Note: the PDK is modified. The flow below ran on ASAP7 with modified .lib files, in which the cells' delays, pin capacitances and power were randomly rescaled. The results are therefore not those of the original ASAP7. The other PDK files (.lef, .gds, wire RC) are unchanged.

## src/rtl/huffman_bit_packer.sv

```systemverilog
// huffman_bit_packer: looks up each incoming 7-bit symbol in the Huffman
// code table and packs the variable-length codes MSB-first into OUT_W-bit
// words. The final word of a message is flagged with out_last and may be
// partial (or empty when the message carried no bits after the last word).
module huffman_bit_packer #(
    parameter int OUT_W  = 32,
    parameter int CODE_W = 128,
    parameter int LEN_W  = 7
) (
    input  logic                   clk,
    input  logic                   ctrl_reset,
    input  logic                   in_valid,
    output logic                   in_ready,
    input  logic [6:0]             in_ascii,
    input  logic                   in_last,
    output logic [6:0]             lookup_ascii,
    input  logic [CODE_W-1:0]      lookup_code,
    input  logic [LEN_W-1:0]       lookup_len,
    output logic                   out_valid,
    input  logic                   out_ready,
    output logic [OUT_W-1:0]       out_data,
    output logic [$clog2(OUT_W):0] out_bits,
    output logic                   out_last,
    output logic                   err_zero_len
);

    localparam int FILL_W = $clog2(OUT_W) + 1;
    localparam int SH_W   = $clog2(CODE_W) + 1;
    localparam int N_W    = (LEN_W > FILL_W) ? LEN_W : FILL_W;

    typedef enum logic [1:0] {
        IDLE = 2'd0,
        PACK = 2'd1,
        EMIT = 2'd2
    } state_t;

    state_t              state_r, state_s;
    logic [CODE_W-1:0]   code_r, code_s;
    logic [LEN_W-1:0]    rem_r, rem_s;
    logic [OUT_W-1:0]    word_r, word_s;
    logic [FILL_W-1:0]   fill_r, fill_s;
    logic                last_r, last_s;
    logic                out_valid_r, out_valid_s;
    logic [OUT_W-1:0]    out_data_r, out_data_s;
    logic [FILL_W-1:0]   out_bits_r, out_bits_s;
    logic                out_last_r, out_last_s;
    logic                err_r, err_s;

    // Packing datapath terms, used only while in PACK
    logic [N_W-1:0]      space_s;
    logic [N_W-1:0]      rem_ext_s;
    logic [N_W-1:0]      n_s;
    logic [OUT_W-1:0]    top_s;
    logic [OUT_W-1:0]    mask_s;
    logic [OUT_W-1:0]    pack_word_s;
    logic [CODE_W-1:0]   pack_code_s;
    logic [FILL_W-1:0]   pack_fill_s;
    logic [LEN_W-1:0]    pack_rem_s;
    logic [CODE_W-1:0]   load_code_s;

    assign lookup_ascii = in_ascii;
    assign in_ready     = (state_r == IDLE);
    assign out_valid    = out_valid_r;
    assign out_data     = out_data_r;
    assign out_bits     = out_bits_r;
    assign out_last     = out_last_r;
    assign err_zero_len = err_r;

    // Left-align the looked-up code (a zero length shifts everything out) and
    // take n = min(rem, free bits) top bits of the code into the open word slot
    always_comb begin
        load_code_s = lookup_code << (SH_W'(CODE_W) - SH_W'(lookup_len));
        space_s     = N_W'(OUT_W) - N_W'(fill_r);
        rem_ext_s   = N_W'(rem_r);
        n_s         = (rem_ext_s < space_s) ? rem_ext_s : space_s;
        top_s       = code_r[CODE_W-1 -: OUT_W];
        mask_s      = ~({OUT_W{1'b1}} >> n_s);
        pack_word_s = word_r | ((top_s & mask_s) >> fill_r);
        pack_code_s = code_r << n_s;
        pack_fill_s = fill_r + FILL_W'(n_s);
        pack_rem_s  = rem_r - LEN_W'(n_s);
    end

    // Next-state and next-register values for the IDLE/PACK/EMIT controller
    always_comb begin
        state_s     = state_r;
        code_s      = code_r;
        rem_s       = rem_r;
        word_s      = word_r;
        fill_s      = fill_r;
        last_s      = last_r;
        out_valid_s = out_valid_r;
        out_data_s  = out_data_r;
        out_bits_s  = out_bits_r;
        out_last_s  = out_last_r;
        err_s       = err_r;
        case (state_r)
            IDLE: begin
                if (in_valid) begin
                    code_s  = load_code_s;
                    rem_s   = lookup_len;
                    last_s  = in_last;
                    state_s = PACK;
                    if (lookup_len == {LEN_W{1'b0}}) begin
                        err_s = 1'b1;
                    end else begin
                        err_s = err_r;
                    end
                end else begin
                    state_s = IDLE;
                end
            end
            PACK: begin
                word_s = pack_word_s;
                code_s = pack_code_s;
                fill_s = pack_fill_s;
                rem_s  = pack_rem_s;
                if (pack_fill_s == FILL_W'(OUT_W)) begin
                    state_s     = EMIT;
                    out_valid_s = 1'b1;
                    out_data_s  = pack_word_s;
                    out_bits_s  = pack_fill_s;
                    out_last_s  = last_r && (pack_rem_s == {LEN_W{1'b0}});
                end else if ((pack_rem_s == {LEN_W{1'b0}}) && last_r) begin
                    // Message ends inside this word (possibly an empty word)
                    state_s     = EMIT;
                    out_valid_s = 1'b1;
                    out_data_s  = pack_word_s;
                    out_bits_s  = pack_fill_s;
                    out_last_s  = 1'b1;
                end else if (pack_rem_s == {LEN_W{1'b0}}) begin
                    state_s = IDLE;
                end else begin
                    state_s = PACK;
                end
            end
            EMIT: begin
                if (out_ready) begin
                    word_s      = {OUT_W{1'b0}};
                    fill_s      = {FILL_W{1'b0}};
                    out_valid_s = 1'b0;
                    out_data_s  = {OUT_W{1'b0}};
                    out_bits_s  = {FILL_W{1'b0}};
                    out_last_s  = 1'b0;
                    if (out_last_r) begin
                        last_s = 1'b0;
                    end else begin
                        last_s = last_r;
                    end
                    if (rem_r != {LEN_W{1'b0}}) begin
                        state_s = PACK;
                    end else begin
                        state_s = IDLE;
                    end
                end else begin
                    state_s = EMIT;
                end
            end
            default: begin
                state_s = IDLE;
            end
        endcase
    end

    // Controller state register
    always_ff @(posedge clk) begin
        if (ctrl_reset) begin
            state_r <= IDLE;
        end else begin
            state_r <= state_s;
        end
    end

    // Datapath and registered output state; reset drops any partial word
    always_ff @(posedge clk) begin
        if (ctrl_reset) begin
            code_r      <= {CODE_W{1'b0}};
            rem_r       <= {LEN_W{1'b0}};
            word_r      <= {OUT_W{1'b0}};
            fill_r      <= {FILL_W{1'b0}};
            last_r      <= 1'b0;
            out_valid_r <= 1'b0;
            out_data_r  <= {OUT_W{1'b0}};
            out_bits_r  <= {FILL_W{1'b0}};
            out_last_r  <= 1'b0;
            err_r       <= 1'b0;
        end else begin
            code_r      <= code_s;
            rem_r       <= rem_s;
            word_r      <= word_s;
            fill_r      <= fill_s;
            last_r      <= last_s;
            out_valid_r <= out_valid_s;
            out_data_r  <= out_data_s;
            out_bits_r  <= out_bits_s;
            out_last_r  <= out_last_s;
            err_r       <= err_s;
        end
    end

endmodule

```

## config.mk

```make
export PLATFORM = asap7
export DESIGN_NAME = huffman_bit_packer
export DESIGN_NICKNAME = d
export VERILOG_FILES = /design/src/rtl/huffman_bit_packer.sv
export SDC_FILE = /design/constraint.sdc
export NUM_CORES = 2
export LEC_CHECK = 0
export ABC_AREA = 1
export BC_NLDM_LIB_FILES = /design/modified/asap7sc7p5t_AO_RVT_FF_nldm_211120.lib /design/modified/asap7sc7p5t_INVBUF_RVT_FF_nldm_220122.lib /design/modified/asap7sc7p5t_OA_RVT_FF_nldm_211120.lib /design/modified/asap7sc7p5t_SIMPLE_RVT_FF_nldm_211120.lib /design/modified/asap7sc7p5t_SEQ_RVT_FF_nldm_220123.lib
export BUFFER_PORTS_ARGS = -buffer_cell BUFx2_ASAP7_75t_R
export CAP_MARGIN = 20
export CORE_ASPECT_RATIO = 0.9
export CORE_UTILIZATION = 46
export CORNER = BC
export DETAILED_ROUTE_END_ITERATION = 6
export PLACE_DENSITY_LB_ADDON = 0.25
export REMOVE_ABC_BUFFERS = 1
export SETUP_SLACK_MARGIN = 2.0
export SLEW_MARGIN = 20
export SYNTH_ARGS = -nofsm -noshare
export SYNTH_HDL_FRONTEND = slang
export SYNTH_SLANG_ARGS = --single-unit
export TNS_END_PERCENT = 100
```

## constraint.sdc

```tcl
# times in ps, capacitances in fF
create_clock -name clk -period 650 [get_ports clk]
set_input_delay 65 -clock clk [delete_from_list [all_inputs] [get_ports clk]]
set_output_delay 65 -clock clk [all_outputs]
set_load 1 [all_outputs]
```

## asap7_excerpts/config.mk

```make
# Excerpt of asap7/config.mk
# The design's config.mk overrides what is set with ?=.
export DONT_USE_CELLS          = *x1p*_ASAP7* *xp*_ASAP7*
export DONT_USE_CELLS          += SDF* ICG*
export IO_PLACER_H             ?= M4
export IO_PLACER_V             ?= M5
export MIN_ROUTING_LAYER       ?= M2
export MIN_CLK_ROUTING_LAYER   ?= M4
export MAX_ROUTING_LAYER       ?= M7
```

## asap7_excerpts/tech.lef

```lef
# Excerpt of asap7/lef/asap7_tech_1x_201209.lef
LAYER M1
  TYPE ROUTING ;
  DIRECTION VERTICAL ;
  PITCH 0.036 ;
  WIDTH 0.018 ;
END M1
LAYER M2
  TYPE ROUTING ;
  DIRECTION HORIZONTAL ;
  WIDTH 0.018 ;
  PITCH 0.045 0.036 ;
END M2
LAYER M3
  TYPE ROUTING ;
  DIRECTION VERTICAL ;
  PITCH 0.036 ;
  WIDTH 0.018 ;
END M3
LAYER M4
  TYPE ROUTING ;
  DIRECTION HORIZONTAL ;
  PITCH 0.048 ;
  WIDTH 0.024 ;
END M4
LAYER M5
  TYPE ROUTING ;
  DIRECTION VERTICAL ;
  PITCH 0.048 ;
  WIDTH 0.024 ;
END M5
LAYER M6
  TYPE ROUTING ;
  DIRECTION HORIZONTAL ;
  PITCH 0.064 ;
  WIDTH 0.032 ;
END M6
LAYER M7
  TYPE ROUTING ;
  DIRECTION VERTICAL ;
  PITCH 0.064 ;
  WIDTH 0.032 ;
  TYPE ROUTING ;
  DIRECTION VERTICAL ;
END M7
# Excerpt of asap7/lef/asap7sc7p5t_28_R_1x_220121a.lef
SITE asap7sc7p5t
  CLASS CORE ;
  SIZE 0.054 BY 0.270 ;
END asap7sc7p5t
```

## asap7_excerpts/setRC.tcl

```tcl
# Excerpt of asap7/setRC.tcl
# Resistance in kohm and capacitance in fF, per um of wire. Final timing uses extracted values instead.
set_layer_rc -layer M2 -resistance 4.62311E-02 -capacitance 1.84542E-01
set_layer_rc -layer M3 -resistance 3.63251E-02 -capacitance 1.53955E-01
set_layer_rc -layer M4 -resistance 2.03083E-02 -capacitance 1.89434E-01
set_layer_rc -layer M5 -resistance 1.93005E-02 -capacitance 1.71593E-01
set_layer_rc -layer M6 -resistance 1.18619E-02 -capacitance 1.76146E-01
set_layer_rc -layer M7 -resistance 1.25311E-02 -capacitance 1.47030E-01
set_wire_rc -signal -resistance 3.23151E-02 -capacitance 1.73323E-01
set_wire_rc -clock -resistance 5.13971E-02 -capacitance 1.44549E-01
```

## asap7_excerpts/modified/cells.lib

```liberty
/* modified .lib (not the original values) */
/* An excerpt, not the whole library; the values are the modified ones that the flow read. It holds,
   for a selection of cell families, the type with the most total area after synthesis. It also
   covers part of the worst setup path after synthesis. Some of that path's arcs have their delay
   table, with only the index points near the path's slews and loads. Where several tables fit an
   arc's edges, the slowest sets its delay; tables that set no delay on this path are left out. The
   other tables are samples, cut to their first index points. All files have the units and
   conditions of the first. Everything else is left out. */
/* /design/modified/asap7sc7p5t_AO_RVT_FF_nldm_211120.lib (modified) */
library (asap7sc7p5t_AO_RVT_FF_nldm_211120) {
  delay_model : table_lookup;
  capacitive_load_unit (1,ff);
  leakage_power_unit : "1pW";
  time_unit : "1ps";
  voltage_unit : "1V";
  input_threshold_pct_fall : 50;
  input_threshold_pct_rise : 50;
  nom_voltage : 0.77;
  output_threshold_pct_fall : 50;
  output_threshold_pct_rise : 50;
  slew_lower_threshold_pct_fall : 10;
  slew_lower_threshold_pct_rise : 10;
  slew_upper_threshold_pct_fall : 90;
  slew_upper_threshold_pct_rise : 90;
  lu_table_template (delay_template_7x7_x1) {
    variable_1 : input_net_transition;
    variable_2 : total_output_net_capacitance;
  }
  power_lut_template (power_template_7x7_x1) {
    variable_1 : input_transition_time;
    variable_2 : total_output_net_capacitance;
  }
  cell (AO21x1_ASAP7_75t_R) {
    area : 0.08748;
    leakage_power () {
      value : 43.468;
    }
    pin (Y) {
      direction : output;
      function : "(A1 * A2) + (B)";
      timing () {
        related_pin : "A1";
        timing_sense : positive_unate;
        timing_type : combinational;
        cell_fall (delay_template_7x7_x1) {
          index_1 ("10, 20");
          index_2 ("0.72, 1.44, 2.88");
          values ( \
            "19.687, 22.4154, 27.1502", \
            "23.2824, 26.0331, 30.7769" \
          );
        }
      }
      internal_power () {
        related_pin : "B";
        when : "(!A1 * !A2)";
        rise_power (power_template_7x7_x1) {
          index_1 ("5, 10");
          index_2 ("0.72, 1.44");
          values ( \
            "0.0784747, 0.0821665", \
            "0.0747067, 0.0777445" \
          );
        }
      }
    }
    pin (A1) {
      direction : input;
      capacitance : 0.719209;
      rise_capacitance : 0.719209;
      fall_capacitance : 0.709453;
    }
    pin (A2) {
      direction : input;
      capacitance : 0.735641;
      rise_capacitance : 0.735641;
      fall_capacitance : 0.735441;
    }
    pin (B) {
      direction : input;
      capacitance : 0.735977;
      rise_capacitance : 0.727109;
      fall_capacitance : 0.735977;
    }
  }
}
/* /design/modified/asap7sc7p5t_INVBUF_RVT_FF_nldm_220122.lib (modified) */
library (asap7sc7p5t_INVBUF_RVT_FF_nldm_211120) {
  lu_table_template (delay_template_7x7_x1) {
    variable_1 : input_net_transition;
    variable_2 : total_output_net_capacitance;
  }
  cell (BUFx2_ASAP7_75t_R) {
    area : 0.0729;
    leakage_power () {
      value : 61.7548;
    }
    pin (Y) {
      direction : output;
      function : "A";
    }
    pin (A) {
      direction : input;
      capacitance : 0.507797;
      rise_capacitance : 0.507797;
      fall_capacitance : 0.507501;
    }
  }
  cell (BUFx6f_ASAP7_75t_R) {
    area : 0.1458;
    pin (Y) {
      direction : output;
      function : "A";
      timing () {
        related_pin : "A";
        timing_sense : positive_unate;
        timing_type : combinational;
        cell_fall (delay_template_7x7_x1) {
          index_1 ("10, 20");
          index_2 ("2.88, 5.76, 11.52, 23.04");
          values ( \
            "17.241, 19.3295, 22.8911, 29.1503", \
            "21.2084, 23.3293, 26.8256, 33.0813" \
          );
        }
      }
    }
    pin (A) {
      direction : input;
      capacitance : 1.17318;
      rise_capacitance : 1.17318;
      fall_capacitance : 1.17007;
    }
  }
  cell (INVx1_ASAP7_75t_R) {
    area : 0.04374;
    leakage_power () {
      value : 13.3726;
    }
    pin (Y) {
      direction : output;
      function : "!A";
      timing () {
        related_pin : "A";
        timing_sense : negative_unate;
        timing_type : combinational;
        cell_rise (delay_template_7x7_x1) {
          index_1 ("5, 10, 20");
          index_2 ("2.88, 5.76");
          values ( \
            "10.9386, 18.4988", \
            "12.5882, 20.1878", \
            "16.0743, 23.6779" \
          );
        }
      }
    }
    pin (A) {
      direction : input;
      capacitance : 0.567484;
      rise_capacitance : 0.567453;
      fall_capacitance : 0.567484;
    }
  }
}
/* /design/modified/asap7sc7p5t_OA_RVT_FF_nldm_211120.lib (modified) */
library (asap7sc7p5t_OA_RVT_FF_nldm_211120) {
  lu_table_template (delay_template_7x7_x1) {
    variable_1 : input_net_transition;
    variable_2 : total_output_net_capacitance;
  }
  power_lut_template (power_template_7x7_x1) {
    variable_1 : input_transition_time;
    variable_2 : total_output_net_capacitance;
  }
  cell (OAI21x1_ASAP7_75t_R) {
    area : 0.11664;
    leakage_power () {
      value : 65.9337;
    }
    pin (Y) {
      direction : output;
      function : "(!A1 * !A2) + (!B)";
      timing () {
        related_pin : "A2";
        timing_sense : negative_unate;
        timing_type : combinational;
        cell_rise (delay_template_7x7_x1) {
          index_1 ("40, 80");
          index_2 ("5.76, 11.52");
          values ( \
            "34.2649, 51.7155", \
            "42.9573, 62.9777" \
          );
        }
      }
      internal_power () {
        related_pin : "B";
        when : "(!A1 * A2)";
        rise_power (power_template_7x7_x1) {
          index_1 ("5, 10, 20");
          index_2 ("0.72, 1.44, 2.88");
          values ( \
            "0.300382, 0.30619, 0.314268", \
            "0.293423, 0.296928, 0.304333", \
            "0.293506, 0.296166, 0.298937" \
          );
        }
      }
    }
    pin (A1) {
      direction : input;
      capacitance : 1.28878;
      rise_capacitance : 1.28878;
      fall_capacitance : 1.27392;
    }
    pin (A2) {
      direction : input;
      capacitance : 1.12208;
      rise_capacitance : 1.12071;
      fall_capacitance : 1.12208;
    }
    pin (B) {
      direction : input;
      capacitance : 1.43405;
      rise_capacitance : 1.4334;
      fall_capacitance : 1.43405;
    }
  }
}
/* /design/modified/asap7sc7p5t_SIMPLE_RVT_FF_nldm_211120.lib (modified) */
library (asap7sc7p5t_SIMPLE_RVT_FF_nldm_250407) {
  lu_table_template (delay_template_7x7) {
    variable_1 : input_net_transition;
    variable_2 : total_output_net_capacitance;
  }
  cell (AND2x2_ASAP7_75t_R) {
    area : 0.08748;
    cell_leakage_power : 31.0724;
    leakage_power () {
      value : 31.0724;
    }
    pin (Y) {
      direction : output;
      function : "(A * B)";
      timing () {
        related_pin : "A";
        timing_sense : positive_unate;
        timing_type : combinational;
        cell_fall (delay_template_7x7) {
          index_1 ("10, 20, 40");
          index_2 ("1.44, 2.88, 5.76");
          values ( \
            "19.2931, 21.9329, 26.4255", \
            "23.1844, 25.8255, 30.3229", \
            "29.3455, 32.1032, 36.6985" \
          );
        }
      }
    }
    pin (A) {
      direction : input;
      capacitance : 0.452422;
      rise_capacitance : 0.452422;
      fall_capacitance : 0.443389;
    }
    pin (B) {
      direction : input;
      capacitance : 0.461609;
      rise_capacitance : 0.460911;
      fall_capacitance : 0.461609;
    }
  }
  cell (FAx1_ASAP7_75t_R) {
    area : 0.20412;
    cell_leakage_power : 53.8091;
    leakage_power () {
      value : 53.8091;
    }
    pin (CON) {
      direction : output;
      function : "(!A * !B) + (!A * !CI) + (!B * !CI)";
      timing () {
        related_pin : "B";
        timing_sense : negative_unate;
        timing_type : combinational;
        when : "(!A * CI)";
        cell_rise (delay_template_7x7) {
          index_1 ("5, 10, 20");
          index_2 ("0.72, 1.44, 2.88");
          values ( \
            "14.8261, 18.63, 26.0342", \
            "16.1517, 20.0052, 27.4658", \
            "19.0723, 22.9251, 30.4393" \
          );
        }
      }
    }
    pin (SN) {
      direction : output;
      function : "(A * B * !CI) + (A * !B * CI) + (!A * B * CI) + (!A * !B * !CI)";
    }
    pin (A) {
      direction : input;
      capacitance : 2.3702;
      rise_capacitance : 2.3702;
      fall_capacitance : 2.36802;
    }
    pin (B) {
      direction : input;
      capacitance : 2.6007;
      rise_capacitance : 2.5969;
      fall_capacitance : 2.6007;
    }
    pin (CI) {
      direction : input;
      capacitance : 1.9155;
      rise_capacitance : 1.91289;
      fall_capacitance : 1.9155;
    }
  }
  cell (NAND2x1_ASAP7_75t_R) {
    area : 0.08748;
    cell_leakage_power : 48.9253;
    leakage_power () {
      value : 48.9253;
    }
    pin (Y) {
      direction : output;
      function : "(!A) + (!B)";
    }
    pin (A) {
      direction : input;
      capacitance : 1.0574;
      rise_capacitance : 1.0574;
      fall_capacitance : 1.0244;
    }
    pin (B) {
      direction : input;
      capacitance : 1.05894;
      rise_capacitance : 1.05736;
      fall_capacitance : 1.05894;
    }
  }
  cell (NAND2x2_ASAP7_75t_R) {
    area : 0.1458;
    pin (Y) {
      direction : output;
      function : "(!A) + (!B)";
      timing () {
        related_pin : "B";
        timing_sense : negative_unate;
        timing_type : combinational;
        cell_fall (delay_template_7x7) {
          index_1 ("20, 40, 80");
          index_2 ("2.88, 5.76");
          values ( \
            "12.6347, 17.4801", \
            "15.5381, 21.9751", \
            "18.61, 27.2482" \
          );
        }
      }
    }
    pin (A) {
      direction : input;
      capacitance : 2.05711;
      rise_capacitance : 2.05711;
      fall_capacitance : 1.99547;
    }
    pin (B) {
      direction : input;
      capacitance : 2.17732;
      rise_capacitance : 2.17359;
      fall_capacitance : 2.17732;
    }
  }
  cell (NOR2x1_ASAP7_75t_R) {
    area : 0.08748;
    cell_leakage_power : 16.973;
    leakage_power () {
      value : 16.973;
    }
    pin (Y) {
      direction : output;
      function : "(!A * !B)";
    }
    pin (A) {
      direction : input;
      capacitance : 0.99139;
      rise_capacitance : 0.958003;
      fall_capacitance : 0.99139;
    }
    pin (B) {
      direction : input;
      capacitance : 1.00481;
      rise_capacitance : 1.00481;
      fall_capacitance : 1.00303;
    }
  }
  cell (NOR2x2_ASAP7_75t_R) {
    area : 0.1458;
    pin (Y) {
      direction : output;
      function : "(!A * !B)";
      timing () {
        related_pin : "A";
        timing_sense : negative_unate;
        timing_type : combinational;
        cell_fall (delay_template_7x7) {
          index_1 ("20, 40, 80");
          index_2 ("1.44, 2.88, 5.76");
          values ( \
            "14.6804, 17.8374, 23.1364", \
            "18.8752, 23.0276, 29.9033", \
            "24.5731, 29.9368, 38.9843" \
          );
        }
      }
    }
    pin (A) {
      direction : input;
      capacitance : 1.91856;
      rise_capacitance : 1.85529;
      fall_capacitance : 1.91856;
    }
    pin (B) {
      direction : input;
      capacitance : 2.02619;
      rise_capacitance : 2.02619;
      fall_capacitance : 2.02235;
    }
  }
  cell (OR2x2_ASAP7_75t_R) {
    area : 0.08748;
    cell_leakage_power : 65.1474;
    leakage_power () {
      value : 65.1474;
    }
    pin (Y) {
      direction : output;
      function : "(A) + (B)";
    }
    pin (A) {
      direction : input;
      capacitance : 0.683202;
      rise_capacitance : 0.668198;
      fall_capacitance : 0.683202;
    }
    pin (B) {
      direction : input;
      capacitance : 0.68073;
      rise_capacitance : 0.68073;
      fall_capacitance : 0.68005;
    }
  }
  cell (OR5x1_ASAP7_75t_R) {
    area : 0.11664;
    pin (Y) {
      direction : output;
      function : "(A) + (B) + (C) + (D) + (E)";
      timing () {
        related_pin : "B";
        timing_sense : positive_unate;
        timing_type : combinational;
        cell_fall (delay_template_7x7) {
          index_1 ("10, 20");
          index_2 ("0.72, 1.44");
          values ( \
            "26.2894, 29.206", \
            "28.194, 31.1131" \
          );
        }
      }
    }
    pin (A) {
      direction : input;
      capacitance : 0.675135;
      rise_capacitance : 0.675135;
      fall_capacitance : 0.672869;
    }
    pin (B) {
      direction : input;
      capacitance : 0.621749;
      rise_capacitance : 0.60819;
      fall_capacitance : 0.621749;
    }
    pin (C) {
      direction : input;
      capacitance : 0.619364;
      rise_capacitance : 0.605147;
      fall_capacitance : 0.619364;
    }
    pin (D) {
      direction : input;
      capacitance : 0.619847;
      rise_capacitance : 0.604526;
      fall_capacitance : 0.619847;
    }
    pin (E) {
      direction : input;
      capacitance : 0.668362;
      rise_capacitance : 0.652065;
      fall_capacitance : 0.668362;
    }
  }
  cell (XNOR2x2_ASAP7_75t_R) {
    area : 0.16038;
    pin (Y) {
      direction : output;
      function : "(A * B) + (!A * !B)";
      timing () {
        related_pin : "B";
        timing_sense : non_unate;
        timing_type : combinational;
        cell_rise (delay_template_7x7) {
          index_1 ("20, 40, 80");
          index_2 ("1.44, 2.88");
          values ( \
            "25.6014, 27.9794", \
            "29.3832, 31.7636", \
            "34.8445, 37.2371" \
          );
        }
      }
    }
    pin (A) {
      direction : input;
      capacitance : 1.00648;
      rise_capacitance : 1.00052;
      fall_capacitance : 1.00648;
    }
    pin (B) {
      direction : input;
      capacitance : 0.943336;
      rise_capacitance : 0.943336;
      fall_capacitance : 0.853942;
    }
  }
  cell (XOR2x2_ASAP7_75t_R) {
    area : 0.16038;
    cell_leakage_power : 78.86;
    leakage_power () {
      value : 78.86;
    }
    pin (Y) {
      direction : output;
      function : "(A * !B) + (!A * B)";
    }
    pin (A) {
      direction : input;
      capacitance : 0.926118;
      rise_capacitance : 0.854409;
      fall_capacitance : 0.926118;
    }
    pin (B) {
      direction : input;
      capacitance : 1.00602;
      rise_capacitance : 1.00602;
      fall_capacitance : 0.999936;
    }
  }
}
/* /design/modified/asap7sc7p5t_SEQ_RVT_FF_nldm_220123.lib (modified) */
library (asap7sc7p5t_SEQ_RVT_FF_nldm_220123) {
  lu_table_template (delay_template_7x7) {
    variable_1 : input_net_transition;
    variable_2 : total_output_net_capacitance;
  }
  power_lut_template (passive_power_template_7x1) {
    variable_1 : input_transition_time;
  }
  cell (DFFHQNx1_ASAP7_75t_R) {
    area : 0.2916;
    leakage_power () {
      value : 79.8699;
    }
    pin (QN) {
      direction : output;
      function : "IQN";
      timing () {
        related_pin : "CLK";
        timing_sense : non_unate;
        timing_type : rising_edge;
        cell_fall (delay_template_7x7) {
          index_1 ("5, 10, 20");
          index_2 ("2.88, 5.76");
          values ( \
            "36.9933, 44.8787", \
            "38.3545, 46.2391", \
            "40.7664, 48.6535" \
          );
        }
      }
    }
    pin (CLK) {
      direction : input;
      capacitance : 0.610752;
      rise_capacitance : 0.605415;
      fall_capacitance : 0.610752;
      internal_power () {
        when : "(!D * !QN)";
        fall_power (passive_power_template_7x1) {
          index_1 ("5, 10, 20");
          values ( \
            "0.481759, 0.47787, 0.474409" \
          );
        }
      }
    }
    pin (D) {
      direction : input;
      capacitance : 0.726979;
      rise_capacitance : 0.726979;
      fall_capacitance : 0.72453;
    }
    ff (IQN,IQNN) {
      clocked_on : "CLK";
      next_state : "!D";
    }
  }
}
```

# results with the modified .lib
### Word-level counts from Yosys, hierarchy flattened

Index checks and enable logic that the tools add are counted.

| storage, ports and cells | value |
|---|---|
| register bits | 217 |

| operators by class | value |
|---|---|
| $add $sub $neg | 4 |
| magnitude comparators | 1 |
| shift operators | 4 |
| reduce and logical (&&, ||, !) cells | 13 |
| muxes and demuxes | 32 |
| equality and inequality tests | 7 |
| bitwise operators | 3 |

Operator list:

| operator | count |
|---|---|
| case mux 128 bit (2 select lines) | 1 |
| two-way mux 128 bit | 1 |
| case mux 32 bit (2 select lines) | 2 |
| << shifter 128 x 7 -> 128 bit | 1 |
| << shifter 128 x 8 -> 128 bit | 1 |
| two-way mux 32 bit | 3 |
| AND 32 bit | 1 |
| inverter 32 bit | 1 |
| bitwise OR 32 bit | 1 |
| right shift 32 x 6 -> 32 bit | 1 |
| right shift 32 x 7 -> 32 bit, first input constant | 1 |
| case mux 6 bit (2 select lines) | 2 |
| two-way mux 6 bit | 3 |
| logical NOT 7 bit | 2 |
| two-way mux 7 bit | 2 |
| case mux 7 bit (2 select lines) | 1 |
| two-way mux 1 bit | 10 |
| subtractor 8 x 7 -> 8 bit, first input constant | 1 |
| < comparator 7 bit | 1 |
| nonzero test 7 bit | 1 |
| subtractor 6 x 6 -> 7 bit, first input constant | 1 |
| subtractor 7 bit | 1 |
| adder 6 bit | 1 |
| equality test 6 bit, second input constant | 1 |
| 13 further kinds | 23 |

### Depth between registers and ports, before layout

| depth | value |
|---|---|
| word-level depth | 11 |
| depth in mapped cells | 31 |
| mapped depth without buffers | 26 |

### Worst setup path before layout

OpenSTA, ideal clock, no wires.

| timing | value |
|---|---|
| path kind | reg-to-reg |
| from | reg fill_r[2] |
| to | reg out_data_r[22], in the netlist out_data[22] |
| setup time | 12.2 ps |
| clock period less this slack | 751.3 ps |
| stages on the path, launching flop included | 30 |
| arrival time | 739.1 ps |
| setup slack | -101.3 ps |
| path buffers | 6 |
| cells stage by stage | DFFHQNx1 -> BUFx3 -> NAND2x2 -> NOR2x2 -> XOR2x2 -> XOR2x2 -> INVx1 -> NAND2x1 -> NOR2x2 -> INVx1 -> NAND2x1 -> OAI21x1 -> BUFx3 -> BUFx2 -> BUFx3 -> FAx1 -> FAx1 -> INVx1 -> FAx1 -> FAx1 -> XNOR2x2 -> XOR2x2 -> OR5x1 -> OAI21x1 -> NAND2x2 -> AND2x2 -> BUFx3 -> BUFx6f -> AO21x1 -> AOI21x1 |

| between the ends | value |
|---|---|
| cells in the longest elaborated chain, start to end | 11 |

RTL lines:

| element | line | text |
|---|---|---|
| start, declared | 41 | `logic [FILL_W-1:0] fill_r, fill_s;` |
| start signal, assigned | 180 | `fill_r <= {FILL_W{1'b0}};` |
| start signal, assigned | 191 | `fill_r <= fill_s;` |
| subtractor 6 x 6 -> 7 bit | 73 | `space_s = N_W'(OUT_W) - N_W'(fill_r);` |
| < comparator 7 bit | 75 | `n_s = (rem_ext_s < space_s) ? rem_ext_s : space_s;` |
| two-way mux 7 bit | 75 |  |
| right shift 32 x 7 -> 32 bit | 77 | `mask_s = ~({OUT_W{1'b1}} >> n_s);` |
| inverter 32 bit | 77 |  |
| AND 32 bit | 78 | `pack_word_s = word_r \| ((top_s & mask_s) >> fill_r);` |
| right shift 32 x 6 -> 32 bit | 78 |  |
| bitwise OR 32 bit | 78 |  |
| two-way mux 32 bit | 124 | `end else if ((pack_rem_s == {LEN_W{1'b0}}) && last_r) begin` |
| two-way mux 32 bit | 118 | `if (pack_fill_s == FILL_W'(OUT_W)) begin` |
| case mux 32 bit (2 select lines) | 97 | `case (state_r)` |
| end signal, assigned | 183 | `out_data_r <= {OUT_W{1'b0}};` |
| end signal, assigned | 194 | `out_data_r <= out_data_s;` |
| end, declared | 44 | `logic [OUT_W-1:0] out_data_r, out_data_s;` |

Parallel ways exist; a longest one is shown, timed or not. The select of a mux whose other input is x is not followed.
A chain may end at the register's enable or synchronous reset.

### Worst setup path in the final report

| timing | value |
|---|---|
| from | reg fill_r[3] |
| to | reg code_r[89] |

| between the ends | value |
|---|---|
| cells in the longest elaborated chain, start to end | 5 |

RTL lines:

| element | line | text |
|---|---|---|
| subtractor 6 x 6 -> 7 bit (*) | 73 |  |
| < comparator 7 bit | 75 |  |
| two-way mux 7 bit (*) | 75 |  |
| << shifter 128 x 7 -> 128 bit (*) | 79 | `pack_code_s = code_r << n_s;` |
| case mux 128 bit (2 select lines) (*) | 97 |  |
| end signal, assigned | 177 | `code_r <= {CODE_W{1'b0}};` |
| end signal, assigned | 188 | `code_r <= code_s;` |
| end, declared | 38 | `logic [CODE_W-1:0] code_r, code_s;` |

Mark *: on every way between the ends. The rest lies on a longest branch, timed or not.

### Use of the excerpt's cells after synthesis

Instances and area:

| cell type | count | total area (µm²) |
|---|---|---|
| AO21x1 | 851 | 74.445 |
| OAI21x1 | 615 | 71.734 |
| DFFHQNx1 | 217 | 63.277 |
| NAND2x1 | 541 | 47.327 |
| NOR2x1 | 488 | 42.690 |
| AND2x2 | 335 | 29.306 |
| BUFx2 | 386 | 28.139 |
| INVx1 | 364 | 15.921 |
| OR2x2 | 70 | 6.124 |
| XOR2x2 | 15 | 2.406 |
| BUFx6f | 16 | 2.333 |
| FAx1 | 5 | 1.021 |
| NAND2x2 | 5 | 0.729 |
| NOR2x2 | 5 | 0.729 |
| XNOR2x2 | 3 | 0.481 |
| OR5x1 | 1 | 0.117 |
| types not in the excerpt (23) | 1453 | 160.088 |
| all cells | 5370 | 546.867 |

### Slew, load and delay along the worst setup path after synthesis

OpenSTA, ideal clock, no wires.

| launch | value |
|---|---|
| path kind | reg-to-reg |
| clock arrival at the launching flip-flop | 0.0 ps |

Arc by arc:

| cell type | arc | transitions | slew at the input (ps) | load (fF) | arc delay (ps) | output arrival (ps) |
|---|---|---|---|---|---|---|
| DFFHQNx1 | CLK->QN | rise->fall | 0.0 | 2.98 | 35.9 | 35.9 |
| BUFx3 | A->Y | fall->fall | 22.4 | 6.45 | 28.9 | 64.8 |
| NAND2x2 | A->Y | fall->rise | 18.3 | 9.50 | 29.0 | 93.8 |
| NOR2x2 | B->Y | rise->fall | 43.4 | 3.76 | 22.9 | 116.7 |
| XOR2x2 | A->Y | fall->rise | 27.4 | 2.67 | 32.8 | 149.5 |
| XOR2x2 | A->Y | rise->rise | 13.4 | 1.69 | 27.6 | 177.1 |
| INVx1 | A->Y | rise->fall | 10.4 | 2.02 | 9.4 | 186.5 |
| NAND2x1 | A->Y | fall->rise | 12.3 | 1.86 | 16.6 | 203.1 |
| NOR2x2 | A->Y | rise->fall | 21.3 | 2.51 | 17.3 | 220.5 |
| INVx1 | A->Y | fall->rise | 19.2 | 4.41 | 19.8 | 240.3 |
| NAND2x1 | A->Y | rise->fall | 29.5 | 5.38 | 24.7 | 265.0 |
| OAI21x1 | A2->Y | fall->rise | 46.6 | 5.99 | 36.4 | 301.4 |
| [... 6 more ...] | - | - | - | - | - | - |
| FAx1 | B->CON | fall->rise | 19.4 | 2.60 | 28.8 | 498.6 |
| FAx1 | B->CON | rise->fall | 48.8 | 0.85 | 22.3 | 521.0 |
| XNOR2x2 | B->Y | fall->rise | 29.4 | 1.01 | 26.7 | 547.6 |
| XOR2x2 | B->Y | rise->fall | 8.7 | 1.62 | 21.3 | 568.9 |
| OR5x1 | B->Y | fall->fall | 10.5 | 1.43 | 29.3 | 598.2 |
| OAI21x1 | B->Y | fall->rise | 14.1 | 5.36 | 16.6 | 614.8 |
| NAND2x2 | B->Y | rise->fall | 44.2 | 3.62 | 17.6 | 632.4 |
| AND2x2 | A->Y | fall->fall | 23.5 | 0.61 | 22.7 | 655.2 |
| BUFx3 | A->Y | fall->fall | 7.0 | 6.49 | 22.9 | 678.1 |
| BUFx6f | A->Y | fall->fall | 18.0 | 9.11 | 24.6 | 702.6 |
| AO21x1 | A1->Y | fall->fall | 14.7 | 1.44 | 24.1 | 726.7 |
| AOI21x1 | B->Y | fall->rise | 13.6 | 0.73 | 12.4 | 739.1 |

| at the end point | value |
|---|---|
| arrival time | 739.1 ps |
| data required time | 637.8 ps |
| setup slack | -101.3 ps |

# results with the modified .lib
==> results.md <==
- The path category of the worst min-delay check is in2reg.
- The number of endpoints with negative hold slack in the final report is 0.
- TritonCTS built the clock tree.
- The pin count of the biggest net entering global routing is 105.
- The detailed-route via count is a little under 50000.
- The required time of the critical path is 723 ps.
- The global-route usage over all layers is between 10% and 20%.
- Fill cells in the final layout number 6559.
- The buffer type at the clock tree root is BUFx8.
- The share of synthesized registers carrying an async set or reset is 0%.
- Setup violations remaining at the end of the flow were counted as between 40 and 50.
- Buffers placed on the I/O ports in this run total around 180.
- The peak clock frequency supported by timing is around 1500 MHz.
- The core region is between 1000 and 1500 um^2.
- For this block, wires on M2 add up to between 6000 and 7000 um.
- between 150 and 200 I/O pins were placed.
- The register-to-register setup slack is -36 ps.
- The half-perimeter wire length of the detailed placement result is 14000 um.
- The worst-case hold slack is a little under 10 ps.
- The type of origin of the critical path is a flop.
- The startpoint identified for the worst register-to-register timing path is fill_r[3].
- The arrival time at the worst endpoint is around 760 ps.
- Synthesis produced a netlist whose cell count is approximately 5400.
- The startpoint of the worst hold path is in_last.
- For this run, the number of Yosys warnings is 1.
- The final reports fail on setup timing.
- The worst setup path is captured at a flop.
- The residual overflow from global routing is 0.
- After clock tree synthesis, the clock-pin slew on the worst setup and hold paths is 19 ps.
- The congestion estimate from routability-driven global placement came to 0.658.
- The maximum fanout count along the critical path is between 70 and 80.
- The worst slew slack as a fraction of its limit is 8.14%.
- The mapped netlist covers approximately 550 um^2.
- In the detailed route, the total length drawn on M3 is about 8000 um.
- The run finished, with violations left.
- The per-cell routed wire length is 3.11 um.
- The number of placement rows is 120.
- At the placement stage, the worst setup path has a slack of 17.2 ps.
- The clock reaches the later pin of the worst-skew pair after 89 ps.
- The final critical-path required period is 686 ps.
- The number of design-rule violations left by the first detailed-router iteration is between 1000 and 1500.
- For this run, the post-layout net count is approximately 5500.
- Summing all multi-input logic gate instances after layout gives 430 um^2.
- The number of cells traversed by the worst hold path is 4.
- For this block, the routed nets add up to approximately 17000 um of wire.
- The worst register-to-register path has a depth of 20.
- The area added between synthesis and finish is 2.90%.
- The worst hold path terminates at last_r.
- In the routed design, unresolved DRC markers number 0.
- The final setup skew is about 10 ps.
- The worst register-to-register path ends at code_r[89].
- Setup repair after global routing left no endpoint under its margin.
- Across the whole layout, storage elements account for 63.3 um^2.
- From left edge to right edge, the die measures between 30 and 40 um.
- After synthesis the netlist holds a flip-flop and latch count of around 220.
- The smallest setup slack after layout is -35.9 ps.
- The final critical path takes up 106% of the cycle.
- The number of global-route vias before repair is 40200.
- The primary flip-flop cell chosen by synthesis mapping is DFFHQNx1.
- The post-synthesis cell type count is 39.
- The remaining number of nets flagged by the antenna check after routing is 0.
- Using the TritonRoute via totals, the vias-per-cell ratio works out to approximately 8.7.
- In this run the deepest clock path goes through 3 buffers.
- The length of the first detailed-routing pass in iterations is 5.
- TritonCTS created 17 clock buffers.
- Dividing the synthesized area by the synthesized cell count gives 0.102 um^2.
- The initial standard-cell utilization of the core is 46.5%.
- The share of layout cells above drive strength 1 is a little under a quarter.
- The height of the die is approximately 35 um.
- The critical path class is reg2reg.
- The wire length on M4 is between 2000 and 3000 um.
- For the pin with the worst max-slew slack, the measured transition is 294 ps.
- The first-pass GRT wire length is 24900 um.
- Of the synthesized area, sequential elements account for a little under an eighth.
- The final design utilization is 47.9%.
- The deepest level of the CTS H-tree is 1.
- 0 antenna diodes ended up in the layout.
- The die covers between 1000 and 1500 um^2.
- The hold buffer count at cts is 0.
- The max-slew violation count is 0.
- The count of maximum capacitance violations is 0.
- The startpoint of the most critical setup path is fill_r[3].
- For this design, the sink count on the clock tree is 217.
==> cell type report <==
type / count / share of cell area [%]
clock buffers: 23 / 1.32
clock inverters: 6 / 0.244
inverters: 366 / 2.89
multi-input cells: 4305 / 76.4
flip-flops and latches: 217 / 11.2
well taps: 301 / 1.56
repair buffers: 392 / 6.38
==> cells by family (layout without fill, tap and decap cells) <==
group	count (synthesis)	in the layout	synth area share, %
compound gates	2452	2452	47.3
xor+xnor	18	18	0.528
fa+ha+maj	7	7	0.235
buf+inv	848	787	9.98
flops	217	217	11.6
simple gates	1828	1828	30.4
==> layer usage <==
| metal | track usage (%) | share of wire (%) | vias up |
|---|---|---|---|
| M7 | 0 | 0 | - |
| M6 | 0.0366 | 0.040 | 0 |
| M5 | 1.67 | 1.6 | 16 |
| M4 | 7.05 | 16 | 237 |
| M3 | 28.8 | 46 | 3585 |
| M2 | 35.9 | 36 | 26600 |
| M1 | - | - | 18100 |
==> worst max-delay path, stage by stage, from the launching register on <==
cell and delay [ps]:
DFFHQNx2 52, BUFx3 27, NAND2x2 21, OAI21x1 20, NOR2x1 26, NAND2x1 22
MAJx2 25, OAI21x1 23, BUFx4f 34, OAI21x1 16, BUFx3 24, INVx1 12
NOR2x2 26, BUFx24 42, NAND2x1 77, NAND3x1 24, NAND2x1 27, OAI21x1 18
AOI21x1 24, OAI21x1 19, AOI21x1 14
==> layout by cell type (no fill, tap or decap), types with 11 or more instances in the layout <==
cell type and instances:
AO21x1 849, NAND3x1 54, BUFx3 152, AND3x1 226, OA21x2 317, NOR2x1 482, OR4x1 28, BUFx6f 53
NOR2x2 11, DFFHQNx1 215, OAI21x1 615, BUFx2 179, OR2x2 70, OR3x1 50, NOR3x1 20, AND2x2 335
XOR2x2 15, BUFx16f 16, AO32x1 31, OA211x2 23, AOI21x1 564, INVx1 355, NAND2x1 536
==> synth_stat cells, types with 3 or more instances <==
cell / count / share of area, %
AO221x1: 9 / 0.24
BUFx2: 386 / 5.1
NAND2x2: 5 / 0.13
AOI22x1: 7 / 0.19
NOR2x2: 5 / 0.13
AND3x1: 226 / 3.6
AND2x2: 335 / 5.4
OA21x2: 317 / 5.9
OAI22x1: 8 / 0.21
AOI21x1: 564 / 12
AOI221x1: 9 / 0.34
BUFx4: 11 / 0.21
BUFx6f: 16 / 0.43
OR4x1: 28 / 0.52
OA211x2: 23 / 0.49
NAND3x1: 54 / 1.6
AO32x1: 31 / 0.66
AO22x1: 10 / 0.24
AO21x1: 851 / 14
NOR3x1: 20 / 0.59
OAI21x1: 615 / 13
NOR2x1: 488 / 7.8
NAND2x1: 541 / 8.7
XOR2x2: 15 / 0.44
OA22x2: 8 / 0.21
BUFx5: 22 / 0.47
BUFx3: 38 / 0.61
XNOR2x2: 3 / 0.088
OR2x2: 70 / 1.1
DFFHQNx1: 217 / 12
FAx1: 5 / 0.19
AND4x1: 4 / 0.075
INVx1: 364 / 2.9
OR3x1: 50 / 0.80
BUFx4f: 9 / 0.19
==> timing repair <==
item	4_1_cts	5_1_grt
hold endpoints to repair	0	0
setup buffers	0	3
setup endpoints to repair	0	58
resized for setup	0	10
==> worst max path at each step <==
stage                   end  slack [ps]  cells past startpoint
3_3_place_gp    code_r[125]          19                     22
5_1_grt         code_r[120]           2                     24
6_report         code_r[89]         -36                     20
4_1_cts         code_r[125]          12                     22
2_1_floorplan  out_data[19]       -1470                     23
3_5_place_dp    code_r[125]          17                     22
==> metrics by stage <==
stage,std cells,TNS (ps),instance area (um^2)
2_1_floorplan,4888,-280209,508
3_3_place_gp,5575,0,553
3_5_place_dp,5575,0,553
4_1_cts,5604,0,561
5_1_grt,5610,0,563
6_report,5610,-527,563
==> sequential cells by signal, summed over array words and instances, names as in the netlist <==
name / cells
code_r: 128
out_data: 32
word_r: 32
rem_ext_s: 7
fill_r: 6
out_bits: 6
state_r: 2
err_zero_len: 1
last_r: 1
out_last: 1
out_valid: 1
Power is not shown: default switching activity piles up to over one toggle a cycle in this logic, so the estimate is an artifact.
